===== config.mk =====
export PLATFORM = asap7
export DESIGN_NAME = time_keeper_flat
export DESIGN_NICKNAME = d
export VERILOG_FILES = /design/src/rtl/time_keeper_if.sv /design/src/rtl/time_keeper.sv /design/src/flat_wrapper.sv
export SDC_FILE = /design/constraint.sdc
export NUM_CORES = 1
export LEC_CHECK = 0
export BUFFER_PORTS_ARGS = -buffer_cell BUFx2_ASAP7_75t_R
export CAP_MARGIN = 5
export CELL_PAD_IN_SITES_DETAIL_PLACEMENT = 1
export CELL_PAD_IN_SITES_GLOBAL_PLACEMENT = 1
export CORE_MARGIN = 1.5
export CORE_UTILIZATION = 43
export CORNER = BC
export DETAILED_ROUTE_END_ITERATION = 7
export PLACE_DENSITY = 0.88
export SLEW_MARGIN = 20
export SYNTH_ARGS = -nofsm -noshare
export SYNTH_HDL_FRONTEND = slang
export SYNTH_SLANG_ARGS = --single-unit

===== constraint.sdc =====
# times in ps, capacitances in fF
create_clock -name clk -period 332 [get_ports clk]
set_input_delay 66.4 -clock clk [delete_from_list [all_inputs] [get_ports clk]]
set_output_delay 66.4 -clock clk [all_outputs]
set_load 0.5 [all_outputs]

===== src/rtl/time_keeper_if.sv =====
// rtl/time_keeper_if.sv - control, set-digit and running-time signals of the time keeper
// Optional TIME_12H_EN adds set_pm / pm.
interface time_keeper_if;
  logic       run;
  logic       load;
  logic [3:0] set_h1, set_h0, set_m1, set_m0;
  logic [3:0] h1, h0, m1, m0, s1, s0;
  logic       sec_pulse;
  logic       load_err;
`ifdef TIME_12H_EN
  logic       set_pm;
  logic       pm;

  modport master (output run, load, set_h1, set_h0, set_m1, set_m0, set_pm,
                  input  h1, h0, m1, m0, s1, s0, sec_pulse, load_err, pm);
  modport slave  (input  run, load, set_h1, set_h0, set_m1, set_m0, set_pm,
                  output h1, h0, m1, m0, s1, s0, sec_pulse, load_err, pm);
`else
  modport master (output run, load, set_h1, set_h0, set_m1, set_m0,
                  input  h1, h0, m1, m0, s1, s0, sec_pulse, load_err);
  modport slave  (input  run, load, set_h1, set_h0, set_m1, set_m0,
                  output h1, h0, m1, m0, s1, s0, sec_pulse, load_err);
`endif
endinterface


===== src/rtl/time_keeper.sv =====
// rtl/time_keeper.sv - prescaled BCD running-time core with validated digit load
// Optional TIME_12H_EN selects 12-hour display with pm flag instead of 24-hour.
module time_keeper #(
  parameter int TICKS_PER_SEC = 1000
) (
  input  logic           clk,
  input  logic           reset,
  time_keeper_if.slave   bus
);
  localparam int PW = (TICKS_PER_SEC > 2) ? $clog2(TICKS_PER_SEC) : 1;
  localparam logic [PW-1:0] PRE_LAST = PW'(TICKS_PER_SEC - 1);

  typedef enum logic {STOPPED, RUNNING} state_e;

  state_e        state_q, state_d;
  logic [PW-1:0] pre_q, pre_d;
  logic [3:0]    h1_q, h0_q, m1_q, m0_q, s1_q, s0_q;
  logic [3:0]    h1_d, h0_d, m1_d, m0_d, s1_d, s0_d;
  logic          sec_pulse_q, sec_pulse_d;
  logic          load_err_q, load_err_d;
  logic          pm_q, pm_d;
  logic          set_pm_in;
  logic          tick;
  logic          load_ok;
  logic          min_ok;

  assign tick   = (state_q == RUNNING) && (pre_q == PRE_LAST);
  assign min_ok = (bus.set_m1 <= 4'd5) && (bus.set_m0 <= 4'd9);

`ifdef TIME_12H_EN
  localparam logic [3:0] RST_H1 = 4'd1;
  localparam logic [3:0] RST_H0 = 4'd2;
  assign set_pm_in = bus.set_pm;
  assign load_ok = min_ok &&
                   (((bus.set_h1 == 4'd0) && (bus.set_h0 != 4'd0) && (bus.set_h0 <= 4'd9)) ||
                    ((bus.set_h1 == 4'd1) && (bus.set_h0 <= 4'd2)));
  assign bus.pm  = pm_q;
`else
  localparam logic [3:0] RST_H1 = 4'd0;
  localparam logic [3:0] RST_H0 = 4'd0;
  assign set_pm_in = 1'b0;
  assign load_ok = min_ok && (bus.set_h1 <= 4'd2) && (bus.set_h0 <= 4'd9) &&
                   !((bus.set_h1 == 4'd2) && (bus.set_h0 > 4'd3));
`endif

  always_comb begin
    state_d     = bus.run ? RUNNING : STOPPED;
    pre_d       = pre_q;
    h1_d        = h1_q;
    h0_d        = h0_q;
    m1_d        = m1_q;
    m0_d        = m0_q;
    s1_d        = s1_q;
    s0_d        = s0_q;
    pm_d        = pm_q;
    sec_pulse_d = 1'b0;
    load_err_d  = 1'b0;

    if (state_q == RUNNING) pre_d = tick ? '0 : pre_q + PW'(1);

    // Full carry chain resolves in one edge, so 23:59:59 wraps in a single cycle.
    if (tick) begin
      sec_pulse_d = 1'b1;
      if (s0_q != 4'd9) s0_d = s0_q + 4'd1;
      else begin
        s0_d = 4'd0;
        if (s1_q != 4'd5) s1_d = s1_q + 4'd1;
        else begin
          s1_d = 4'd0;
          if (m0_q != 4'd9) m0_d = m0_q + 4'd1;
          else begin
            m0_d = 4'd0;
            if (m1_q != 4'd5) m1_d = m1_q + 4'd1;
            else begin
              m1_d = 4'd0;
`ifdef TIME_12H_EN
              if (h1_q == 4'd1 && h0_q == 4'd1) begin
                h0_d = 4'd2;
                pm_d = ~pm_q;
              end else if (h1_q == 4'd1 && h0_q == 4'd2) begin
                h1_d = 4'd0;
                h0_d = 4'd1;
              end
`else
              if (h1_q == 4'd2 && h0_q == 4'd3) begin
                h1_d = 4'd0;
                h0_d = 4'd0;
              end
`endif
              else if (h0_q == 4'd9) begin
                h1_d = h1_q + 4'd1;
                h0_d = 4'd0;
              end else h0_d = h0_q + 4'd1;
            end
          end
        end
      end
    end

    // A valid load overrides a coincident tick and restarts the second.
    if (bus.load) begin
      if (load_ok) begin
        h1_d        = bus.set_h1;
        h0_d        = bus.set_h0;
        m1_d        = bus.set_m1;
        m0_d        = bus.set_m0;
        s1_d        = 4'd0;
        s0_d        = 4'd0;
        pm_d        = set_pm_in;
        pre_d       = '0;
        sec_pulse_d = 1'b0;
      end else begin
        load_err_d  = 1'b1;
      end
    end
  end

  always_ff @(posedge clk) begin
    if (reset) begin
      state_q     <= STOPPED;
      pre_q       <= '0;
      h1_q        <= RST_H1;
      h0_q        <= RST_H0;
      m1_q        <= 4'd0;
      m0_q        <= 4'd0;
      s1_q        <= 4'd0;
      s0_q        <= 4'd0;
      pm_q        <= 1'b0;
      sec_pulse_q <= 1'b0;
      load_err_q  <= 1'b0;
    end else begin
      state_q     <= state_d;
      pre_q       <= pre_d;
      h1_q        <= h1_d;
      h0_q        <= h0_d;
      m1_q        <= m1_d;
      m0_q        <= m0_d;
      s1_q        <= s1_d;
      s0_q        <= s0_d;
      pm_q        <= pm_d;
      sec_pulse_q <= sec_pulse_d;
      load_err_q  <= load_err_d;
    end
  end

  assign bus.h1        = h1_q;
  assign bus.h0        = h0_q;
  assign bus.m1        = m1_q;
  assign bus.m0        = m0_q;
  assign bus.s1        = s1_q;
  assign bus.s0        = s0_q;
  assign bus.sec_pulse = sec_pulse_q;
  assign bus.load_err  = load_err_q;
endmodule

===== src/flat_wrapper.sv =====
// flat-port wrapper written by rule: the top's interface ports become plain ports
module time_keeper_flat 
#(
  parameter int TICKS_PER_SEC = 1000
)
  (clk, reset, bus_run, bus_load, bus_set_h1, bus_set_h0, bus_set_m1, bus_set_m0, bus_h1, bus_h0, bus_m1, bus_m0, bus_s1, bus_s0, bus_sec_pulse, bus_load_err);
  time_keeper_if bus_i ();
  input  logic clk;
  input  logic reset;
  input wire logic [$bits(bus_i.run)-1:0] bus_run;
  input wire logic [$bits(bus_i.load)-1:0] bus_load;
  input wire logic [$bits(bus_i.set_h1)-1:0] bus_set_h1;
  input wire logic [$bits(bus_i.set_h0)-1:0] bus_set_h0;
  input wire logic [$bits(bus_i.set_m1)-1:0] bus_set_m1;
  input wire logic [$bits(bus_i.set_m0)-1:0] bus_set_m0;
  output wire logic [$bits(bus_i.h1)-1:0] bus_h1;
  output wire logic [$bits(bus_i.h0)-1:0] bus_h0;
  output wire logic [$bits(bus_i.m1)-1:0] bus_m1;
  output wire logic [$bits(bus_i.m0)-1:0] bus_m0;
  output wire logic [$bits(bus_i.s1)-1:0] bus_s1;
  output wire logic [$bits(bus_i.s0)-1:0] bus_s0;
  output wire logic [$bits(bus_i.sec_pulse)-1:0] bus_sec_pulse;
  output wire logic [$bits(bus_i.load_err)-1:0] bus_load_err;
  assign bus_i.run = bus_run;
  assign bus_i.load = bus_load;
  assign bus_i.set_h1 = bus_set_h1;
  assign bus_i.set_h0 = bus_set_h0;
  assign bus_i.set_m1 = bus_set_m1;
  assign bus_i.set_m0 = bus_set_m0;
  assign bus_h1 = bus_i.h1;
  assign bus_h0 = bus_i.h0;
  assign bus_m1 = bus_i.m1;
  assign bus_m0 = bus_i.m0;
  assign bus_s1 = bus_i.s1;
  assign bus_s0 = bus_i.s0;
  assign bus_sec_pulse = bus_i.sec_pulse;
  assign bus_load_err = bus_i.load_err;
  time_keeper #(.TICKS_PER_SEC(TICKS_PER_SEC)) u_core (.clk(clk), .reset(reset), .bus(bus_i));
endmodule

Word level (Yosys, flattened, before mapping). Cells that the tools add are included.

Register bits: 37. Output and inout bits: 26. Logic and storage cells: 90.

Equal/unequal tests: 9. Bitwise operators: 1. Add/subtract/negate cells: 7. Mux-type cells: 49. $lt $le $gt $ge: 5. Reduce and logical (&&, ||, !) cells: 9.

Operators with widths (number): two-way mux 4 bit (40); two-way mux 10 bit (4); adder 4 x 1 -> 4 bit, second input constant (6); equality test 4 x 2 -> 1 bit, second input constant (3); adder 10 x 1 -> 10 bit, second input constant (1); equality test 10 bit, second input constant (1); <= comparator 4 bit, second input constant (2); != test 4 x 3 -> 1 bit, second input constant (2); != test 4 bit, second input constant (2); logical AND 1 bit (7); two-way mux 1 bit (5); equality test 4 bit, second input constant (1); > comparator 4 x 2 -> 1 bit, second input constant (1); <= comparator 4 x 2 -> 1 bit, second input constant (1); <= comparator 4 x 3 -> 1 bit, second input constant (1); OR reduction 2 bit (1); logical NOT 1 bit (1); NOT 1 bit (1).

Longest topological paths before layout. Gate-level depths: netlist of run 1.

Depth in word-level cells: 10. Mapped depth: 7. Gate-level depth less buffers: 6.

Least setup slack after synthesis of run 1. OpenSTA, ideal clock, no wires.

Kind: flip-flop to flip-flop. From: reg u_core.pre_q[0]. To: reg u_core.m1_q[2] (netlist: u_core.bus.m1[2]). Cell stages (with the launch flop): 7. Data required time: 321.9 ps. Period minus slack after synthesis: 245.4 ps. Library setup time: 10.1 ps. Slack: 86.6 ps. Arrival: 235.4 ps. Path through: DFFHQNx1 -> OR4x2 -> OR5x1 -> OR4x2 -> OA211x2 -> OR3x1 -> OA211x2.

Word-level cells in the longest chain between the ends: 5.

Ends and longest elaborated chain: from (decl) (RTL line time_keeper.sv:16) `logic [PW-1:0] pre_q, pre_d;`; from (signal assigned) (RTL line time_keeper.sv:133) `pre_q <= pre_d;`; equality test 10 bit (*) (RTL line time_keeper.sv:27) `assign tick = (state_q == RUNNING) && (pre_q == PRE_LAST);`; logical AND 1 bit (*) (RTL line time_keeper.sv:27); two-way mux 4 bit (*) (RTL line time_keeper.sv:62) `if (tick) begin`; two-way mux 4 bit (RTL line time_keeper.sv:102) `if (load_ok) begin`; two-way mux 4 bit (*) (RTL line time_keeper.sv:101) `if (bus.load) begin`; to (signal assigned) (RTL line time_keeper.sv:136) `m1_q <= m1_d;`; to (decl) (RTL line time_keeper.sv:17) `logic [3:0] h1_q, h0_q, m1_q, m0_q, s1_q, s0_q;`.

Every way passes the cells marked *; elsewhere a longest branch is shown, timed or not. A chain may end at the register's enable or synchronous reset.

Worst setup path after layout of run 1.
From: reg u_core.pre_q[0]. To: reg u_core.h0_q[3] (netlist: u_core.bus.h0[3]).

Word-level cells in the longest chain between the ends: 5.

Ends and longest elaborated chain: equality test 10 bit (*) (RTL line time_keeper.sv:27); logical AND 1 bit (*) (RTL line time_keeper.sv:27); two-way mux 4 bit (*) (RTL line time_keeper.sv:62); two-way mux 4 bit (RTL line time_keeper.sv:102); two-way mux 4 bit (*) (RTL line time_keeper.sv:101); to (signal assigned) (RTL line time_keeper.sv:123) `h0_q <= RST_H0;`; to (signal assigned) (RTL line time_keeper.sv:135) `h0_q <= h0_d;`; to (decl) (RTL line time_keeper.sv:17).

Marked as above.

==> impl_metrics.py, run 1 <==
metrics = {
    "cells_and_area": {
        "antenna_cells": 0,
        "final_cells": 332,
        "layout.nets": 293,
        "area_growth_pct": 20.0,
        "drive_above_1_share": 0.369,
    },
    "cts": {
        "cts_max_path_buffers": 2,
        "clk_pin_slew_ps": 28,
        "h-tree-depth": 2,
        "cts_tree": "built",
        "cts.repair.resized": 0,
        "ctsHoldBuffers": 0,
        "postCtsSetupBuffers": 0,
        "cts.sinks": 37,
        "cts-root-buf": "BUFx2",
        "clk_latency_ps": 40,
        "cts_inserted_buffers": 5,
    },
    "global_routing": {
        "grt.busiest_layer": "M2",
        "grt_pass1_wl_um": 1060,
        "grt_start_max_net_pins": 16,
        "track_usage": 0.0656,
        "grt_pass1_vias": 2205,
        "use_m2": 0.135,
        "grt_remaining_overflow": 0,
        "grt_use_m3": 0.131,
        "use_m4": 0.0342,
    },
    "setup_path": {
        "path_cells": "OR4x2 -> OR5x1 -> OR2x2 -> OR5x1 -> XNOR2x1 -> AO32x1",
        "critPathMaxFanout": 11,
        "cpPeakStageDelay_ps": 50,
        "critical_path_arrival_ps": 287,
        "crit_slowest_cell": "DFFHQNx1",
        "crit_type": "register to register",
        "cp-start-kind": "register",
        "crit_top_cell": "OR5x1",
        "required_ps": 364,
        "end_kind": "register",
    },
    "route": {
        "vias": 2263,
        "routed-wl-m3_um": 308,
        "m4_length_um": 70,
        "dr.first_iter.drc_count": 45,
        "dr.pass1.iters": 4,
        "ant_nets": 0,
        "wire_per_inst_um": 1.95,
        "wl_m2_um": 246,
        "wl_um": 647,
        "routed_via_density": 6.82,
        "drcViolationCount": 0,
    },
    "timing": {
        "setup_viol": 0,
        "whs_ps": 35.8,
        "rsz0062_at_grt": "false",
        "worst_pin_slew_ps": 63.0,
        "fin_setup_tns_ps": 0,
        "fin_skew_ps": 3.82,
        "fin_crit_ps": 256,
        "final_max_slew_viol_count": 0,
        "min_period_over_period": 0.770,
        "relSlewSlack": 0.803,
        "finalHoldViolations": 0,
        "fmax_mhz": 3910,
    },
    "synthesis": {
        "synth_seq_area_share": 0.374,
        "avgSynthCellArea_sq_um": 0.127,
        "synth_area_leaders": "DFFHQNx1 37%, AND3x1 5.8%, OR3x1 4.9%",
        "ys.flop_type": "DFFHQNx1",
        "ys_ff_latch": 37,
        "synthCells": 227,
        "synth_top_cell_area_share": 0.374,
        "synth_area_leader_cell": "DFFHQNx1",
        "ys_types": 30,
        "synth.most_common_cell": "DFFHQNx1",
        "syn_nets": 247,
        "yosysWarnings": 1,
        "async_flop_share": 0,
        "syn-cell-area_sq_um": 28.8,
        "synth_commonest_cells": "37 x DFFHQNx1, 30 x INVx1, 19 x AND3x1",
    },
    "power": {
        "power_frac_seq": 0.484,
        "power.switching_uw": 72.9,
        "p_comb_frac": 0.054,
        "p_total_uw": 352,
        "peakVddDrop_v": 0.00320,
        "power_density_mw_per_mm2": 10200,
        "p_sw_frac": 0.207,
        "power_frac_clock": 0.462,
        "internal_power_uw": 279,
        "leakagePower_nw": 22.1,
    },
    "placement": {
        "dpl.hpwl_um": 512,
        "gp_congestion": 0.537,
        "dp_cells": 324,
        "numPortBuffers": 45,
    },
    "status": {
        "run_status": "finished, final reports clean",
    },
    "floorplan": {
        "die_area_sq_um": 125,
        "fp-row-count": 29,
        "core_sq_um": 63.8,
        "io-pin-count": 46,
        "die_h_um": 11.2,
        "initial_core_util": 0.451,
        "die_w_um": 11.2,
    },
    "job": {
        "drv_cap": 0,
    },
    "hold_path": {
        "hp-class": "input port to register",
    },
}
-- metal layers --
metal  up-vias  part of all wire
M7           -                 0
M6           0                 0
M5           0             0.034
M4          27              0.11
M3         131              0.48
M2        1222              0.38
M1         883                 -
-- critical path, delay by kind of cell (launching register included) --
kind | cells | cell delay (ps)
AND/OR/NAND/NOR | 4 | 162
AO/OA/AOI/OAI | 1 | 20
XOR/XNOR | 1 | 11
flip-flops | 1 | 50
-- metrics by stage --
stage	cell area, sq um	worst slack, ps	util
global placement	33.3	80.8	0.522
detailed placement	33.3	76.0	0.522
finish	34.6	76.5	0.541
floorplan	28.8	86.6	-
global route	34.6	70.3	0.541
CTS	34.6	78.9	0.541
-- kinds of logic (layout without fill, tap and decap cells) --
logic type,count (synthesis),count (layout),synth area share
XOR/XNOR,12,12,0.0683
buffers and inverters,38,85,0.0663
AO/OA/AOI/OAI,37,37,0.146
AND/OR/NAND/NOR,103,103,0.345
flip-flops,37,37,0.374
-- cell type report --
| class | instances | area (sq um) |
|---|---|---|
| fillers | 469 | 29.3 |
| multi-input cells | 152 | 16.1 |
| flip-flops and latches | 37 | 10.8 |
| repair buffers | 45 | 3.28 |
| well taps | 58 | 1.69 |
| inverters | 32 | 1.43 |
| clock buffers | 8 | 1.27 |
-- power by group through the flow --
stage               Sequential [mW]  Combinational [mW]  Clock, mW
finish                        0.170              0.0189      0.162
global route                  0.171              0.0199      0.169
CTS                           0.170              0.0191      0.163
detailed placement            0.177              0.0190          0
global placement              0.177              0.0189          0
floorplan                     0.177              0.0109          0
-- state kept, by name (all words and copies together) (netlist names) --
signal,cells
u_core.bus.h0,4
u_core.bus.h1,4
u_core.bus.load_err,1
u_core.bus.m0,4
u_core.bus.m1,4
u_core.bus.s0,4
u_core.bus.s1,4
u_core.bus.sec_pulse,1
u_core.pre_q,10
u_core.state_q,1
-- layout by cell type (no fill, tap or decap), types with 5 or more instances in the layout --
cell / instances
AND3x1: 19
OR4x1: 12
NOR2x1: 7
DFFHQNx1: 37
AO21x1: 5
BUFx2: 50
OAI21x1: 8
AND2x2: 9
AO32x1: 7
OR3x1: 16
OR2x2: 9
NAND2x1: 12
XNOR2x2: 7
OA21x2: 7
INVx1: 30
-- final timing paths --
kind | from | end | slack (ps) | depth (start not counted)
max | u_core.pre_q[0] | u_core.bus.h0[3] | 76 | 6
min | bus_load | u_core.bus.load_err | 36 | 2
max reg2reg | u_core.pre_q[0] | u_core.bus.h0[3] | 76 | 6
min reg2reg | u_core.pre_q[7] | u_core.pre_q[7] | 47 | 2
Note: power is estimated with default switching activity, not from simulation.
==> inputs of run 2 (changes only) <==
==> constraint.sdc (replaced) <==
# times in ps, capacitances in fF
create_clock -name clk -period 243 [get_ports clk]
set_input_delay 48.6 -clock clk [delete_from_list [all_inputs] [get_ports clk]]
set_output_delay 48.6 -clock clk [all_outputs]
set_load 0.5 [all_outputs]
==> run 2 against run 1 <==
Net effect:
- clock skew is 0.82 ps lower
- via count is 0.27% higher
- die area stayed put
- flip-flop and latch count stayed put
- clock power is 28% lower
- critical endpoint unchanged
- largest power group unchanged
==> impl_metrics.py, run 2 (synthesis gave the netlist of run 1 again) <==
metrics = {
    "setup_path": {
        "cp-start-kind": "register",
        "crit_top_cell": "OR5x1",
        "r2r_cells": 6,
        "reg2reg_slack_ps": 14,
        "cpPeakStageDelay_ps": 42,
        "r2r-end": "u_core.bus.h0[3]",
        "required_ps": 273,
        "end_kind": "register",
        "timing.rr.start": "u_core.pre_q[2]",
        "critical_path_arrival_ps": 260,
        "path_cells": "OR4x2 -> OR5x1 -> OR2x2 -> OR5x1 -> XNOR2x1 -> AO32x1",
        "crit_type": "register to register",
        "crit_slowest_cell": "DFFHQNx1",
        "critPathMaxFanout": 11,
    },
    "cells_and_area": {
        "layout.nets": 304,
        "drive_above_1_share": 0.391,
        "antenna_cells": 0,
        "seqCellArea_sq_um": 10.8,
        "mostFrequentLayoutCell": "BUFx2",
        "largest_reg_flops": 10,
        "final_cells": 342,
        "fillers": 502,
        "largest-register": "u_core.pre_q",
        "layout_common_cells": "51 x BUFx2, 37 x DFFHQNx1, 30 x INVx1",
        "multi_input_area_sq_um": 16.1,
        "area_growth_pct": 20.9,
    },
    "floorplan": {
        "die_h_um": 11.2,
        "die_w_um": 11.2,
        "fp-row-count": 29,
        "core_sq_um": 63.8,
        "initial_core_util": 0.451,
        "io-pin-count": 46,
        "die_area_sq_um": 125,
    },
    "global_routing": {
        "track_usage": 0.0661,
        "grt_pass1_wl_um": 1060,
        "grt_pass1_vias": 2206,
        "grt_start_max_net_pins": 14,
        "grt_remaining_overflow": 0,
    },
    "cts": {
        "cts.repair.resized": 0,
        "clk_latency_ps": 38,
        "postCtsSetupBuffers": 0,
        "h-tree-depth": 2,
        "cts_inserted_buffers": 5,
        "ctsHoldBuffers": 0,
        "clk_pin_slew_ps": 23,
        "cts-root-buf": "BUFx2",
        "cts_max_path_buffers": 2,
        "cts_tree": "built",
        "cts.sinks": 37,
    },
    "timing": {
        "fmax_mhz": 4360,
        "relSlewSlack": 0.792,
        "final_max_slew_viol_count": 0,
        "setup_viol": 0,
        "min_period_over_period": 0.943,
        "rsz0062_at_grt": "false",
        "fin_skew_ps": 3.01,
        "fin_crit_ps": 229,
        "whs_ps": 20.1,
        "worst_pin_slew_ps": 66.4,
        "finalHoldViolations": 0,
    },
    "route": {
        "wire_per_inst_um": 1.92,
        "ant_nets": 0,
        "dr.first_iter.drc_count": 59,
        "wl_um": 657,
        "dr.pass1.iters": 3,
        "routed_via_density": 6.63,
        "drcViolationCount": 0,
        "vias": 2269,
    },
    "placement": {
        "dpl.hpwl_um": 542,
        "dp_cells": 335,
        "numPortBuffers": 45,
        "gp_congestion": 0.518,
    },
    "hold_path": {
        "hold_end": "u_core.bus.load_err",
        "min_path_cells": 2,
        "hp-class": "input port to register",
        "min_from": "bus_load",
    },
    "job": {
        "drv_cap": 0,
    },
    "power": {
        "power_density_mw_per_mm2": 10900,
        "leakagePower_nw": 22.8,
        "peakVddDrop_v": 0.00251,
    },
    "status": {
        "run_status": "finished, final reports clean",
    },
}
-- run 2: cell types whose count changed in the layout (fill, tap and decap cells not counted) --
cell / previous run / this run
BUFx12: 2 / 0
BUFx2: 50 / 51
BUFx24: 1 / 0
BUFx3: 0 / 11
BUFx4f: 0 / 1
-- run 2: layout make-up --
class / count / area share
multi-input cells: 152 / 0.463
flip-flops and latches: 37 / 0.310
repair buffers: 56 / 0.122
well taps: 58 / 0.0486
inverters: 32 / 0.0410
clock buffers: 7 / 0.0159
-- run 2: layer usage --
layer,vias up,wire length (um),part of all wire,track usage
M7,-,0,0,0
M6,0,0,0,0
M5,0,18,0.027,0.0200
M4,23,70,0.11,0.0284
M3,124,307,0.47,0.128
M2,1220,262,0.40,0.145
M1,902,-,-,-
-- run 2: power breakdown --
group          internal, mW  switching (mW)
Sequential            0.230         0.00147
Combinational        0.0144          0.0151
Clock                0.0429          0.0736
-- run 2: worst max path at each step --
stage	from	slack, ps	endpoint
floorplan	u_core.pre_q[0]	-0.5	u_core.bus.m1[2]
global placement	u_core.pre_q[2]	15	u_core.bus.h0[3]
detailed placement	u_core.pre_q[2]	12	u_core.bus.h0[3]
CTS	u_core.pre_q[2]	16	u_core.bus.h0[3]
global route	u_core.pre_q[2]	8	u_core.bus.h0[3]
finish	u_core.pre_q[2]	14	u_core.bus.h0[3]
-- run 2: worst max-delay path, delay by kind of cell, from the launching register on --
family	cells	cell delay [ps]
AO/OA/AOI/OAI	1	20
AND/OR/NAND/NOR	4	147
XOR/XNOR	1	11
flip-flops	1	42
-- run 2: metrics by stage --
step / setup TNS [ps] / instance area [sq um] / setup WS (ps) / power [mW] / utilization
global placement: 0 / 34.3 / 14.7 / 0.271 / 0.537
CTS: 0 / 34.8 / 15.9 / 0.379 / 0.545
global route: 0 / 34.8 / 8.41 / 0.388 / 0.545
finish: 0 / 34.8 / 13.7 / 0.378 / 0.545
detailed placement: 0 / 34.3 / 11.6 / 0.271 / 0.537
floorplan: -0.495 / 28.8 / -0.495 / 0.257 / -
==> inputs of run 3 (changes only) <==
--- a/config.mk
+++ b/config.mk
@@ -14,6 +14,7 @@
 export CORNER = BC
 export DETAILED_ROUTE_END_ITERATION = 7
 export PLACE_DENSITY = 0.88
+export RECOVER_POWER = 25
 export SLEW_MARGIN = 20
 export SYNTH_ARGS = -nofsm -noshare
 export SYNTH_HDL_FRONTEND = slang
==> run 3 against run 2 <==
Net effect:
- register-to-register slack barely moved
- count of clock-buffer cells in the layout did not move
- critical path type unchanged
- critical path depth did not move
- utilization barely moved
- largest power group unchanged
- cell area barely moved
- via count did not move
==> impl_metrics.py, run 3 (synthesis gave the netlist of run 1 again) <==
metrics = {
    "setup_path": {
        "r2r-end": "u_core.bus.h0[3]",
        "critical_path_arrival_ps": 260,
        "critPathMaxFanout": 11,
        "reg2reg_slack_ps": 14,
        "required_ps": 273,
        "end_kind": "register",
        "r2r_cells": 6,
        "crit_start": "u_core.pre_q[2]",
        "crit_type": "register to register",
        "cp-start-kind": "register",
        "timing.rr.start": "u_core.pre_q[2]",
    },
    "global_routing": {
        "grt_remaining_overflow": 0,
        "track_usage": 0.0661,
        "grt_start_max_net_pins": 14,
        "grt_pass1_vias": 2206,
        "grt_pass1_wl_um": 1060,
    },
    "floorplan": {
        "die_w_um": 11.2,
        "initial_core_util": 0.451,
        "core_sq_um": 63.8,
        "fp-row-count": 29,
        "die_area_sq_um": 125,
        "io-pin-count": 46,
        "die_h_um": 11.2,
    },
    "route": {
        "routed_via_density": 6.63,
        "wl_um": 657,
        "drcViolationCount": 0,
        "dr.pass1.iters": 3,
        "wire_per_inst_um": 1.92,
        "ant_nets": 0,
        "dr.first_iter.drc_count": 59,
        "vias": 2269,
    },
    "timing": {
        "relSlewSlack": 0.792,
        "finalHoldViolations": 0,
        "final_max_slew_viol_count": 0,
        "rsz0062_at_grt": "false",
        "min_period_over_period": 0.943,
        "setup_viol": 0,
        "worst_pin_slew_ps": 66.4,
        "fin_skew_ps": 3.01,
        "fmax_mhz": 4360,
        "fin_ws_ps": 13.7,
        "fin_crit_ps": 229,
    },
    "cells_and_area": {
        "antenna_cells": 0,
        "largest_reg_flops": 10,
        "layout.nets": 304,
        "fillers": 500,
        "area_growth_pct": 20.8,
        "layout_common_cells": "51 x BUFx2, 37 x DFFHQNx1, 31 x INVx1",
        "utilization": 0.545,
        "drive_above_1_share": 0.387,
        "largest-register": "u_core.pre_q",
        "mostFrequentLayoutCell": "BUFx2",
    },
    "job": {
        "drv_cap": 0,
    },
    "cts": {
        "cts-root-buf": "BUFx2",
        "cts_inserted_buffers": 5,
        "clk_pin_slew_ps": 23,
        "cts_max_path_buffers": 2,
        "clk_latency_ps": 38,
        "cts.repair.resized": 0,
        "postCtsSetupBuffers": 0,
        "cts.sinks": 37,
        "ctsHoldBuffers": 0,
        "h-tree-depth": 2,
        "cts_tree": "built",
    },
    "placement": {
        "dpl.hpwl_um": 542,
        "numPortBuffers": 45,
        "pre_cts_ws_ps": 11.6,
        "gp_congestion": 0.518,
    },
    "hold_path": {
        "hold_end": "u_core.bus.load_err",
        "min_from": "bus_load",
        "min_path_cells": 2,
        "hp-class": "input port to register",
    },
    "status": {
        "run_status": "finished, final reports clean",
    },
    "power": {
        "power_density_mw_per_mm2": 10900,
        "peakVddDrop_v": 0.00251,
        "leakagePower_nw": 22.8,
    },
}
-- run 3: worst max path at each step --
stage,endpoint,slack (ps)
2_1_floorplan,u_core.bus.m1[2],-0.5
3_5_place_dp,u_core.bus.h0[3],12
6_report,u_core.bus.h0[3],14
5_1_grt,u_core.bus.h0[3],8
4_1_cts,u_core.bus.h0[3],16
3_3_place_gp,u_core.bus.h0[3],15
-- run 3: layout make-up --
type	count	area (sq um)	share of cell area
Multi-Input combinational cell	152	16.1	0.463
Sequential cell	37	10.8	0.310
Timing Repair Buffer	56	4.24	0.122
Tap cell	58	1.69	0.0486
Inverter	32	1.41	0.0406
Clock buffer	7	0.554	0.0159
-- run 3: where the power goes --
| part | total, mW | switching [mW] | internal (mW) |
|---|---|---|---|
| Clock | 0.117 | 0.0736 | 0.0429 |
| Sequential | 0.232 | 0.00147 | 0.230 |
| Combinational | 0.0295 | 0.0151 | 0.0144 |
-- run 3: stage by stage --
stage	total power, mW	setup TNS, ps	hold WS, ps	instance area (sq um)	std cells
2_1_floorplan	0.257	-0.495	43.3	28.8	227
3_3_place_gp	0.271	0	44.7	34.3	335
3_5_place_dp	0.271	0	45.5	34.3	335
4_1_cts	0.379	0	19.3	34.8	342
5_1_grt	0.388	0	17.2	34.8	342
6_report	0.378	0	20.1	34.8	342
-- run 3: metal layers --
metal,vias to the layer above,track usage,wire (um)
M2,1220,0.145,262
M3,124,0.128,307
M5,0,0.0200,18
M7,-,0,0
M1,902,-,-
M4,23,0.0284,70
M6,0,0,0
-- run 3: critical path, cell delays in order, from the launching register on --
cell and delay (ps):
DFFHQNx1 42, OR4x2 32, OR5x1 39, OR2x2 34, OR5x1 42, XNOR2x1 11
AO32x1 20
